File: src/rtl/pll_phase_ctrl.sv
// Dynamic-phase controller for the ECP5 EHXPLLL.
// Accepts step requests over valid/ready and generates the PHASESEL/PHASEDIR/
// PHASESTEP/PHASELOADREG sequence for them. It also filters the raw PLL lock
// and keeps a signed, wrapping phase-position counter for each output.
module pll_phase_ctrl #(
    parameter int NUM_OUTPUTS        = 4,
    parameter int STEP_W             = 8,
    parameter int SETUP_CYCLES       = 2,
    parameter int PULSE_CYCLES       = 4,
    parameter int SETTLE_CYCLES      = 8,
    parameter int LOCK_FILTER_CYCLES = 1024
) (
    input  logic                          clk,
    input  logic                          reset,
    input  logic                          pll_locked,
    input  logic                          req_valid,
    output logic                          req_ready,
    input  logic [1:0]                    req_sel,
    input  logic                          req_dir,
    input  logic [STEP_W-1:0]             req_steps,
    output logic                          done,
    output logic                          done_err,
    output logic                          done_abort,
    output logic                          busy,
    output logic                          locked,
    output logic [NUM_OUTPUTS*STEP_W-1:0] phase_pos,
    output logic [1:0]                    phasesel,
    output logic                          phasedir,
    output logic                          phasestep,
    output logic                          phaseloadreg
);

    // Lock-filter counter: it must be able to hold LOCK_FILTER_CYCLES itself.
    localparam int LOCK_W = $clog2(LOCK_FILTER_CYCLES + 1);
    localparam logic [LOCK_W-1:0] LOCK_MAX = LOCK_W'(LOCK_FILTER_CYCLES);

    // One shared phase timer counts 0 .. (longest phase - 1).
    localparam int TMR_MAX_A = (SETUP_CYCLES > PULSE_CYCLES) ? SETUP_CYCLES : PULSE_CYCLES;
    localparam int TMR_MAX   = (TMR_MAX_A > SETTLE_CYCLES) ? TMR_MAX_A : SETTLE_CYCLES;
    localparam int TMR_W     = (TMR_MAX > 1) ? $clog2(TMR_MAX) : 1;
    localparam logic [TMR_W-1:0] SETUP_LAST  = TMR_W'(SETUP_CYCLES - 1);
    localparam logic [TMR_W-1:0] PULSE_LAST  = TMR_W'(PULSE_CYCLES - 1);
    localparam logic [TMR_W-1:0] SETTLE_LAST = TMR_W'(SETTLE_CYCLES - 1);

    // Compared against the 2-bit selector with a spare bit, so that a value of 4 fits.
    localparam logic [2:0] NUM_OUT_3 = 3'(NUM_OUTPUTS);

    typedef enum logic [2:0] {
        IDLE   = 3'd0,
        SETUP  = 3'd1,
        PULSE  = 3'd2,
        SETTLE = 3'd3,
        DONE   = 3'd4
    } state_t;

    state_t             state_reg, state_next;
    logic [TMR_W-1:0]   timer_reg;
    logic [STEP_W-1:0]  remain_reg;
    logic [LOCK_W-1:0]  lock_cnt_reg;
    logic [1:0]         phasesel_reg;
    logic               phasedir_reg;
    logic               phasestep_reg;
    logic               err_reg, err_next;
    logic               abort_reg, abort_next;
    logic               accept;
    logic               sel_ok;
    logic               step_done;
    logic [STEP_W-1:0]  pos_reg [NUM_OUTPUTS];

    // Lock filter: count consecutive high samples, saturate, and clear on any low.
    always_ff @(posedge clk) begin
        if (reset) begin
            lock_cnt_reg <= '0;
        end else if (!pll_locked) begin
            lock_cnt_reg <= '0;
        end else if (lock_cnt_reg != LOCK_MAX) begin
            lock_cnt_reg <= lock_cnt_reg + LOCK_W'(1);
        end
    end

    assign locked = (lock_cnt_reg == LOCK_MAX);

    assign req_ready = (state_reg == IDLE) && locked;
    assign accept    = req_valid && req_ready;
    assign sel_ok    = ({1'b0, req_sel} < NUM_OUT_3);

    // A step counts as completed only on the last PULSE cycle, and only while lock is still good.
    assign step_done = (state_reg == PULSE) && locked && (timer_reg == PULSE_LAST);

    // Next-state logic. Losing lock in any active state goes straight to DONE as an abort.
    always_comb begin
        state_next = state_reg;
        err_next   = err_reg;
        abort_next = abort_reg;
        case (state_reg)
            IDLE: begin
                if (accept) begin
                    err_next   = !sel_ok;
                    abort_next = 1'b0;
                    if (!sel_ok || (req_steps == '0)) begin
                        state_next = DONE;
                    end else begin
                        state_next = SETUP;
                    end
                end
            end
            SETUP: begin
                if (!locked) begin
                    state_next = DONE;
                    abort_next = 1'b1;
                end else if (timer_reg == SETUP_LAST) begin
                    state_next = PULSE;
                end
            end
            PULSE: begin
                if (!locked) begin
                    state_next = DONE;
                    abort_next = 1'b1;
                end else if (timer_reg == PULSE_LAST) begin
                    state_next = SETTLE;
                end
            end
            SETTLE: begin
                if (!locked) begin
                    state_next = DONE;
                    abort_next = 1'b1;
                end else if (timer_reg == SETTLE_LAST) begin
                    state_next = (remain_reg == '0) ? DONE : SETUP;
                end
            end
            DONE: begin
                state_next = IDLE;
            end
            default: begin
                state_next = IDLE;
            end
        endcase
    end

    // Sequencer registers. The phase timer restarts whenever the state changes.
    // PHASESTEP is registered from the next state so that the PLL sees a clean flop output.
    always_ff @(posedge clk) begin
        if (reset) begin
            state_reg     <= IDLE;
            timer_reg     <= '0;
            remain_reg    <= '0;
            err_reg       <= 1'b0;
            abort_reg     <= 1'b0;
            phasesel_reg  <= 2'd0;
            phasedir_reg  <= 1'b1;
            phasestep_reg <= 1'b1;
        end else begin
            state_reg     <= state_next;
            err_reg       <= err_next;
            abort_reg     <= abort_next;
            phasestep_reg <= (state_next != PULSE);
            if ((state_next != state_reg) || (state_reg == IDLE)) begin
                timer_reg <= '0;
            end else begin
                timer_reg <= timer_reg + TMR_W'(1);
            end
            if (accept) begin
                phasesel_reg <= req_sel;
                phasedir_reg <= req_dir;
                remain_reg   <= req_steps;
            end else if (step_done) begin
                remain_reg <= remain_reg - STEP_W'(1);
            end
        end
    end

    // Per-output position counters. Each one moves by one, wrapping, when a step on its selector completes.
    generate
        for (genvar gi = 0; gi < NUM_OUTPUTS; gi++) begin : g_pos
            always_ff @(posedge clk) begin
                if (reset) begin
                    pos_reg[gi] <= '0;
                end else if (step_done && (phasesel_reg == 2'(gi))) begin
                    if (phasedir_reg) begin
                        pos_reg[gi] <= pos_reg[gi] + STEP_W'(1);
                    end else begin
                        pos_reg[gi] <= pos_reg[gi] - STEP_W'(1);
                    end
                end
            end
            assign phase_pos[gi*STEP_W +: STEP_W] = pos_reg[gi];
        end
    endgenerate

    assign busy         = (state_reg != IDLE);
    assign done         = (state_reg == DONE);
    assign done_err     = done && err_reg;
    assign done_abort   = done && abort_reg;
    assign phasesel     = phasesel_reg;
    assign phasedir     = phasedir_reg;
    assign phasestep    = phasestep_reg;
    assign phaseloadreg = 1'b1;

endmodule

File: config.mk
export PLATFORM = asap7
export DESIGN_NAME = pll_phase_ctrl
export DESIGN_NICKNAME = d
export VERILOG_FILES = /design/src/rtl/pll_phase_ctrl.sv
export SDC_FILE = /design/constraint.sdc
export NUM_CORES = 1
export LEC_CHECK = 0
export BUFFER_PORTS_ARGS = -buffer_cell BUFx2_ASAP7_75t_R
export CAP_MARGIN = 20
export CORE_ASPECT_RATIO = 1.2
export CORE_MARGIN = 1.5
export CORE_UTILIZATION = 46
export CORNER = BC
export DETAILED_ROUTE_END_ITERATION = 12
export PLACE_DENSITY = 0.67
export SLEW_MARGIN = 5
export SYNTH_ARGS = -nofsm -noshare
export SYNTH_HDL_FRONTEND = slang
export SYNTH_SLANG_ARGS = --single-unit
File: constraint.sdc
# times in ps, capacitances in fF
create_clock -name clk -period 845 [get_ports clk]
set_clock_uncertainty 15 [all_clocks]
set_input_delay 84.5 -clock clk [delete_from_list [all_inputs] [get_ports clk]]
set_output_delay 84.5 -clock clk [all_outputs]
set_load 10 [all_outputs]
---- Word-level counts from Yosys, hierarchy flattened ----
Memory sizes are Yosys's and may differ from the RTL's.
Cells that the tools add are included.
Widths: inputs -> output; s select.
storage, ports and cells
  register bits after elaboration ......... 30
  bits in writable memories ............... 32
  input port bits ......................... 15
  output and inout bits ................... 43
  logic and storage cells ................. 117
  memories ................................ 1
operators by class
  add/subtract/negate cells ............... 11
  equal/unequal tests ..................... 16
  mux-type cells .......................... 51
  bitwise gates (word level) .............. 9
  reductions and logical operators ........ 21
memories
  memory   depth  bits a word  read ports  clocked after memory_dff  wr ports  line  RTL
  pos_reg  4      8            4           0                         4         68    logic [STEP_W-1:0] pos_reg [NUM_OUTPUTS];
operator list
  operator               count
  $mux 8                 10
  $sub 8x1->8 const B    5
  $add 8x1->8 const B    4
  $mux 1                 30
  $mux 3                 9
  $logic_not 8->1        2
  $pmux 3 s4             1
  $add 11x1->11 const B  1
  $eq 11x11->1 const B   1
  $ne 11x11->1 const B   1
  $eq 3x2->1 const B     3
  $logic_and 1x1->1      9
  $or 1x1->1             8
  $eq 3x1->1 const B     2
  $eq 3x3->1 const B     2
  $eq 2x2->1 const B     2
  $ne 2x2->1 const B     2
  $reduce_bool 2->1      2
  $reduce_or 2->1        2
  $add 3x1->3 const B    1
  $logic_not 3->1        1
  $ne 3x2->1 const B     1
  $ne 3x3->1             1
  $reduce_and 3->1       1
  7 further kinds        7

---- Depth between registers and ports, before layout ----
Gate-level depths: netlist (run 1).
  depth in word-level cells ............... 9
  depth in mapped cells ................... 11
  depth with buffers taken out ............ 10

---- Worst setup path before layout (run 1) ----
No wires, ideal clock.
  kind .................................... in2reg
  start ................................... in reset
  end ..................................... mem pos_reg[2][6]
  library setup time ...................... 15.1 ps
  arrival time ............................ 309.3 ps
  data required time ...................... 814.9 ps
  setup slack ............................. 505.6 ps
  cell stages on the path ................. 10
  path buffers ............................ 0
  cell sequence ........................... INVx1 > AND4x1 > NAND3x1 > INVx1 > FAx1 > AND4x1 > AND5x1 > AO21x1 > AND3x1 > OA21x2
RTL lines
  element             line  RTL
  start: declaration  14    input logic reset,
  end: declaration    68

==> impl_metrics.json, run 1 <==
{
  "hold_violations": 0,
  "cts_resized": 0,
  "ys_warn_count": 1,
  "postSynthCellCount": 532,
  "mappedNetlistNets": 548,
  "rsz0062_at_grt": "no",
  "critPathMaxFanout": 36,
  "rows": 46,
  "worstHoldStart": "pos_reg[2][7]$_SDFFCE_PN0P_",
  "p_sw_frac": 0.226,
  "drt_iter0_markers": 150,
  "gp_congestion": 0.551,
  "area_growth_pct": 8.38,
  "cts_htree_levels": 3,
  "grt_pass1_wl_um": 2010,
  "slowest_stage": "INVx1",
  "r2r_end": "pos_reg[2][6]$_SDFFCE_PN0P_",
  "grt_start_max_net_pins": 49,
  "routed_wl_um": 1240,
  "slew_headroom": 0.439,
  "clockBufferDepth": 2,
  "synth_area_um2": 62.1,
  "dieArea_um2": 214,
  "cts_setup_buffers": 0,
  "num_vias": 4717,
  "dp_hpwl_um": 912,
  "status": "completed",
  "cp-end-kind": "register",
  "preCtsSetupSlack_ps": 381,
  "ir_drop_uv": 2140,
  "reg2reg_depth": 10,
  "hold_class": "register to register",
  "p_leak_nw": 45.7,
  "power.switching_mw": 0.0508,
  "ff2ff_setup_slack_ps": 455,
  "ant_nets": 0,
  "clkTransAtPathRegs_ps": 16,
  "power_density_nw_per_um2": 3340,
  "die_h_um": 15.7,
  "setup_slack_ps": 429,
  "finalHoldWorstSlack_ps": 21.2,
  "cp-endpoint": "pos_reg[2][6]$_SDFFCE_PN0P_",
  "drc": 0,
  "yosysUniqueCellTypes": 43,
  "io_pins": 58,
  "fin_crit_ps": 416,
  "required_ps": 868,
  "r2r-start": "state_reg[2]$_SDFF_PP0_",
  "arrival_ps": 438,
  "p_total_mw": 0.225,
  "grt-ovfl-total": 0,
  "vias_per_cell": 7.21,
  "syn_area_per_cell_um2": 0.117,
  "yosysSeqAreaShare": 0.291,
  "final_cell_mix": "INVx1 (62), DFFHQNx1 (62), AO21x1 (61)",
  "finalCritPeriodShare": 0.492,
  "wire_per_inst_um": 1.89,
  "io_buffers": 55,
  "cts_tree": "built",
  "nFillCells": 727,
  "crit_path_max_incr_delay_ps": 79,
  "pwr-share-clk": 0.447,
  "crit_path_start_kind": "primary input",
  "nNetsFinal": 574,
  "start_util": 0.473,
  "fin_setup_tns_ps": 0,
  "diodes": 0,
  "ys_ff_latch": 62,
  "cp.depth": 11,
  "path_buf_inv": 3,
  "largest_reg_flops": 32,
  "path_class": "primary input to register",
  "slew_violations": 0,
  "clock_sinks": 62,
  "die_w_um": 13.6,
  "p_seq_frac": 0.497,
  "layout-drive-gt1-share": 0.306,
  "grt_pass1_vias": 4380,
  "combPwrFrac": 0.057,
  "crit_start": "reset",
  "cts_hold_buf": 0,
  "cp_top_family": "simple AND/OR/NAND/NOR gates",
  "grt_util_all_layers": 0.0708,
  "core_area_um2": 131,
  "internal_power_mw": 0.174,
  "maxCapViolCount": 0,
  "setup_viol": 0,
  "clk_latency_ps": 47,
  "numCtsBuffers": 9,
  "drtPass1Iterations": 3,
  "crit_chain": "BUFx2 > INVx1 > AND4x1 > NAND3x1 > INVx1 > FAx1 > AND4x1 > AND5x1 > AO21x1 > AND3x1 > OA21x2",
  "ctsRootBufferMaster": "BUFx4",
  "worst_slew_pin_slew_ps": 180,
  "max_freq_mhz": 2410
}
## synth_stat cells (all sizes together)
library cell	number	area (um2)
OR4	8	0.816
NOR3	3	0.481
INV	63	2.77
NAND2	21	1.84
AO22	6	0.787
AOI221	1	0.204
AND4	29	2.97
AO32	4	0.467
XNOR2	15	2.41
OA211	6	0.700
TIELO	1	0.0437
AO221	4	0.598
AOI21	11	1.28
AO31	1	0.233
NOR2	10	0.875
AND3	57	5.00
BUF	40	3.50
OR3	24	2.10
AND2	33	2.89
FA	1	0.204
OR2	10	0.875
OA31	1	0.219
OAI21	11	1.28
TIEHI	1	0.0437
OA22	1	0.146
OA21	22	2.25
OR5	3	0.350
AO21	63	5.54
AND5	12	1.92
NAND3	3	0.481
AOI22	1	0.146
XOR2	4	0.642
DFFHQN	62	18.1
## logic make-up after synthesis
kind of cell,share of synthesized area
adders and majority gates,0.00328
and+or+nand+nor,0.332
xor gates and xnor gates,0.0490
other,0.00141
buffers and inverters,0.101
AOI/OAI and AO/OA,0.223
DFF,0.291
## worst min path at each step
stage / cells past startpoint / end / slack (ps)
finish: 1 / pos_reg[2][7]$_SDFFCE_PN0P_ / 21
global route: 1 / pos_reg[2][7]$_SDFFCE_PN0P_ / 23
CTS: 1 / pos_reg[2][7]$_SDFFCE_PN0P_ / 21
detailed placement: 1 / pos_reg[2][7]$_SDFFCE_PN0P_ / 21
global placement: 1 / pos_reg[2][7]$_SDFFCE_PN0P_ / 20
floorplan: 1 / pos_reg[2][7]$_SDFFCE_PN0P_ / 19
## metrics by stage
stage | instance area, um2 | util | cells
final | 67.3 | 0.512 | 654
after global routing | 67.3 | 0.512 | 654
after CTS | 67.3 | 0.512 | 654
after detailed placement | 65.3 | 0.497 | 639
after global placement | 65.3 | 0.497 | 639
after floorplan | 62.1 | - | 532
## layout make-up
class,instances,area (um2),area share
clock buffers,14,1.94,0.0288
clock inverters,1,0.0729,0.00108
inverters,63,2.77,0.0411
multi-input cells,365,37.7,0.560
flip-flops and latches,62,18.1,0.268
well taps,92,2.68,0.0398
tie cells,2,0.0875,0.00130
repair buffers,55,4.01,0.0595
## power groups by stage
stage	logic (mW)	clock network [mW]	registers, mW
finish	0.0127	0.100	0.112
floorplan	0.0105	0	0.116
global route	0.0132	0.105	0.112
CTS	0.0127	0.102	0.112
detailed placement	0.0127	0	0.116
global placement	0.0126	0	0.116
## routing by layer
metal	part of all wire	vias up	track usage	wire, um
M1	-	1913	-	-
M2	0.38	2544	0.147	468
M3	0.52	216	0.146	638
M4	0.075	44	0.0251	93
M5	0.031	0	0.0252	38
M6	0	0	0	0
M7	0	-	0	0
(Power assumes the default switching activity.)
==> run 2, diff against run 1 <==
==> constraint.sdc (replaced) <==
# times in ps, capacitances in fF
create_clock -name clk -period 400 [get_ports clk]
set_clock_uncertainty 15 [all_clocks]
set_input_delay 40 -clock clk [delete_from_list [all_inputs] [get_ports clk]]
set_output_delay 40 -clock clk [all_outputs]
set_load 10 [all_outputs]
==> impl_metrics.json, run 2 (same netlist as run 1, synthesis figures left out) <==
{
  "crit_top_cell": "INVx1",
  "io_buffers": 55,
  "diodes": 0,
  "dieArea_um2": 214,
  "area_growth_pct": 10.0,
  "max_freq_mhz": 3010,
  "cts_hold_buf": 4,
  "clockBufferDepth": 2,
  "ant_nets": 0,
  "cts_resized": 0,
  "critPathMaxFanout": 15,
  "clk_latency_ps": 48,
  "grt_pass1_wl_um": 2080,
  "drc": 0,
  "status": "completed",
  "routed_wl_um": 1280,
  "largest_reg_flops": 32,
  "crit_path_max_incr_delay_ps": 58,
  "slew_violations": 0,
  "drtPass1Iterations": 4,
  "grt_pass1_vias": 4514,
  "crit_path_start_kind": "register",
  "core_area_um2": 131,
  "arrival_ps": 358,
  "numCtsBuffers": 9,
  "hold_class": "primary input to register",
  "required_ps": 425,
  "slowest_stage": "DFFHQNx1",
  "setup_slack_ps": 67.7,
  "die_w_um": 13.6,
  "wire_per_inst_um": 1.94,
  "drt_iter0_markers": 187,
  "crit_start": "state_reg[2]$_SDFF_PP0_",
  "path_class": "register to register",
  "ir_drop_uv": 3150,
  "num_vias": 4773,
  "preCtsSetupSlack_ps": 67.7,
  "cts_setup_buffers": 0,
  "p_total_mw": 0.509,
  "maxCapViolCount": 0,
  "io_pins": 58,
  "dp_hpwl_um": 945,
  "ctsRootBufferMaster": "BUFx4",
  "clock_sinks": 62,
  "grt-ovfl-total": 0,
  "cp-end-kind": "register",
  "hold_violations": 0,
  "start_util": 0.473,
  "rsz0062_at_grt": "no",
  "rows": 46,
  "setup_viol": 0,
  "r2r-start": "state_reg[2]$_SDFF_PP0_",
  "fin_setup_tns_ps": 0,
  "worstHoldStart": "reset",
  "worst_slew_pin_slew_ps": 92.8,
  "fin_crit_ps": 332,
  "slew_headroom": 0.710,
  "finalCritPeriodShare": 0.831,
  "gp_congestion": 0.559,
  "nNetsFinal": 582,
  "grt_util_all_layers": 0.0728,
  "grt_start_max_net_pins": 36,
  "crit_chain": "AND5x2 > AND4x2 > NAND3x1 > INVx1 > FAx1 > INVx1 > AND5x1 > AO21x1 > AND3x1 > OA21x2",
  "cts_htree_levels": 3,
  "clkTransAtPathRegs_ps": 18,
  "p_leak_nw": 46.6,
  "power_density_nw_per_um2": 7450,
  "die_h_um": 15.7,
  "vias_per_cell": 7.20,
  "layout-drive-gt1-share": 0.317,
  "cts_tree": "built",
  "final_cell_mix": "INVx1 (62), DFFHQNx1 (62), AO21x1 (61)"
}
run 2: worst max-delay path, delay by kind of cell (launching register included):
kind	cells	cell delay (ps)
flip-flops	1	58
buffers and inverters	2	34
AO/OA/AOI/OAI	2	34
AND/OR/NAND/NOR	5	145
adder cells (fa/ha/maj)	1	32
run 2: final timing paths:
path	end	slack, ps	cells past startpoint
hold / removal	state_reg[0]$_SDFF_PP0_	3	2
hold reg to reg	pos_reg[2][7]$_SDFFCE_PN0P_	21	1
setup / recovery	pos_reg[2][6]$_SDFFCE_PN0P_	68	10
setup reg to reg	pos_reg[2][6]$_SDFFCE_PN0P_	68	10
run 2: where the power goes:
| part | leakage, nW | internal [mW] | switching (mW) | total (mW) |
|---|---|---|---|---|
| logic | 34.4 | 0.0110 | 0.0171 | 0.0281 |
| clock network | 2.09 | 0.149 | 0.0965 | 0.246 |
| registers | 10.1 | 0.234 | 0.00137 | 0.236 |
run 2: per-stage QoR:
| stage | hold WS, ps | cells | cell area (um2) | utilization |
|---|---|---|---|---|
| CTS | 0.998 | 663 | 68.4 | 0.520 |
| floorplan | 19.2 | 532 | 62.1 | - |
| global route | 1.59 | 663 | 68.4 | 0.520 |
| detailed placement | 20.6 | 643 | 65.7 | 0.500 |
| global placement | 20.0 | 643 | 65.7 | 0.500 |
| finish | 3.28 | 663 | 68.4 | 0.520 |
run 2: layer usage:
layer  vias to the layer above  wire length (um)  track usage  share of wire
M1                        1930                 -            -              -
M2                        2556               497        0.157           0.39
M3                         243               645        0.152           0.50
M4                          44               109       0.0240          0.085
M5                           0                32       0.0196          0.025
M6                           0                 0            0              0
M7                           -                 0            0              0
run 2: final cells by class:
type	count	area, um2
Fill cell	727	63.1
Timing Repair Buffer	63	4.65
Clock buffer	14	2.22
Clock inverter	2	0.175
Tie cell	2	0.0875
Inverter	63	2.77
Multi-Input combinational cell	365	37.7
Sequential cell	62	18.1
Tap cell	92	2.68
==> run 3, diff against run 2 <==
==> constraint.sdc (replaced) <==
# times in ps, capacitances in fF
create_clock -name clk -period 350 [get_ports clk]
set_clock_uncertainty 15 [all_clocks]
set_input_delay 35 -clock clk [delete_from_list [all_inputs] [get_ports clk]]
set_output_delay 35 -clock clk [all_outputs]
set_load 10 [all_outputs]
==> impl_metrics.json, run 3 (same netlist as run 1, synthesis figures left out) <==
{
  "crit_start": "timer_reg[2]$_SDFF_PP0_",
  "final_cell_mix": "INVx1 (62), DFFHQNx1 (62), BUFx2 (62)",
  "vias_per_cell": 7.11,
  "cp_top_family": "simple AND/OR/NAND/NOR gates",
  "fin_setup_tns_ps": 0,
  "dp.cells": 650,
  "cp-end-kind": "register",
  "slew_violations": 0,
  "p_total_mw": 0.538,
  "rows": 46,
  "grtUsagem3": 0.149,
  "dieArea_um2": 214,
  "path_buf_inv": 1,
  "clock_sinks": 62,
  "p_leak_nw": 47.4,
  "crit_chain": "AND2x2 > AND2x2 > NAND3x1 > INVx1 > FAx1 > AND4x1 > AND5x1 > AO21x1 > AND3x1 > OA21x2",
  "numCtsBuffers": 9,
  "r2r-start": "timer_reg[2]$_SDFF_PP0_",
  "core_area_um2": 131,
  "drtPass1Iterations": 4,
  "power_density_nw_per_um2": 7790,
  "grt_pass1_vias": 4408,
  "num_vias": 4785,
  "start_util": 0.473,
  "clockBufferDepth": 2,
  "finalCritPeriodShare": 0.886,
  "io_buffers": 55,
  "die_h_um": 15.7,
  "cp.depth": 10,
  "setup_slack_ps": 39.7,
  "clkTransAtPathRegs_ps": 18,
  "cts_tree": "built",
  "grt_pass1_wl_um": 2010,
  "max_freq_mhz": 3220,
  "path_class": "register to register",
  "drc": 0,
  "ctsRootBufferMaster": "BUFx4",
  "ant_nets": 0,
  "routed_wl_um": 1230,
  "grt_use_m2": 0.148,
  "rsz0062_at_grt": "no",
  "dpl_cell_area_um2": 66.4,
  "gr-max-usage-layer": "M3",
  "crit_top_cell": "AND2x2",
  "slowest_stage": "DFFHQNx1",
  "hold_class": "primary input to register",
  "status": "completed",
  "grt_start_max_net_pins": 48,
  "ir_drop_uv": 3780,
  "required_ps": 375,
  "grt_util_m4": 0.0260,
  "arrival_ps": 335,
  "cts_htree_levels": 3,
  "gp_congestion": 0.561,
  "fin_crit_ps": 310,
  "fin_cells": 673,
  "critPathMaxFanout": 7,
  "area_growth_pct": 11.1,
  "wire_per_inst_um": 1.83,
  "reg2reg_depth": 10,
  "layout-drive-gt1-share": 0.329,
  "diodes": 0,
  "grt_util_all_layers": 0.0705,
  "worst_slew_pin_slew_ps": 96.2,
  "dp_hpwl_um": 913,
  "worstHoldStart": "req_sel[1]",
  "slew_headroom": 0.699,
  "crit_path_start_kind": "register",
  "grt-ovfl-total": 0,
  "drt_iter0_markers": 132,
  "nFillCells": 727,
  "fin_area_um2": 69.0,
  "setup_viol": 0,
  "clk_latency_ps": 48,
  "hold_violations": 0,
  "die_w_um": 13.6,
  "preCtsSetupSlack_ps": 39.0,
  "io_pins": 58,
  "crit_path_max_incr_delay_ps": 55,
  "maxCapViolCount": 0,
  "holdPathStages": 3,
  "largest_reg_flops": 32,
  "nNetsFinal": 592
}
-- run 3: cell types whose count changed in the layout (fill, tap and decap cells not counted) --
cell,delta
BUFx6f,+1
INVx6,+1
INVx5,+2
BUFx12,-1
BUFx4f,-1
BUFx2,+2
CKINVDCx5p33,+1
BUFx24,-1
BUFx3,+6
-- run 3: cell type report --
| cell class | instances | area (um2) | area share |
|---|---|---|---|
| clock inverter | 6 | 0.816 | 0.0118 |
| clock buffer | 10 | 1.36 | 0.0196 |
| timing repair buffer | 73 | 5.54 | 0.0803 |
| sequential | 62 | 18.1 | 0.262 |
| inverter | 63 | 2.77 | 0.0401 |
| tie | 2 | 0.0875 | 0.00127 |
| tap | 92 | 2.68 | 0.0389 |
| multi-input combinational | 365 | 37.7 | 0.546 |
-- run 3: layer usage --
metal	routed length [um]	share of wire
M2	470	0.38
M6	0	0
M7	0	0
M4	111	0.090
M3	624	0.51
M5	28	0.023
-- run 3: final timing paths --
kind,end,slack (ps)
worst min-delay path,phasesel[1]$_SDFFE_PP0P_,4
worst min register to register,pos_reg[2][7]$_SDFFCE_PN0P_,21
worst max register to register,pos_reg[2][6]$_SDFFCE_PN0P_,40
worst max-delay path,pos_reg[2][6]$_SDFFCE_PN0P_,40
-- run 3: report_power, final --
| group | internal, mW | total, mW | switching (mW) |
|---|---|---|---|
| clock network | 0.113 | 0.236 | 0.123 |
| logic | 0.0134 | 0.0332 | 0.0198 |
| registers | 0.267 | 0.269 | 0.00151 |
-- run 3: timing repair --
item | CTS | global route
hold buffers | 7 | 0
endpoints found under the setup margin | 0 | 0
endpoints found under the hold margin | 6 | 0
setup buffers | 0 | 0
gates resized for setup | 0 | 0
-- run 3: through the flow --
stage,utilization,hold slack (ps)
5_1_grt,0.525,1.13
3_3_place_gp,0.505,20.2
3_5_place_dp,0.505,20.9
6_report,0.525,3.73
2_1_floorplan,-,19.2
4_1_cts,0.525,2.76
-- run 3: worst min-delay path: cells and delay by family --
family	cells	cell delay, ps
buffers and inverters	2	23
AOI/OAI and AO/OA	1	21
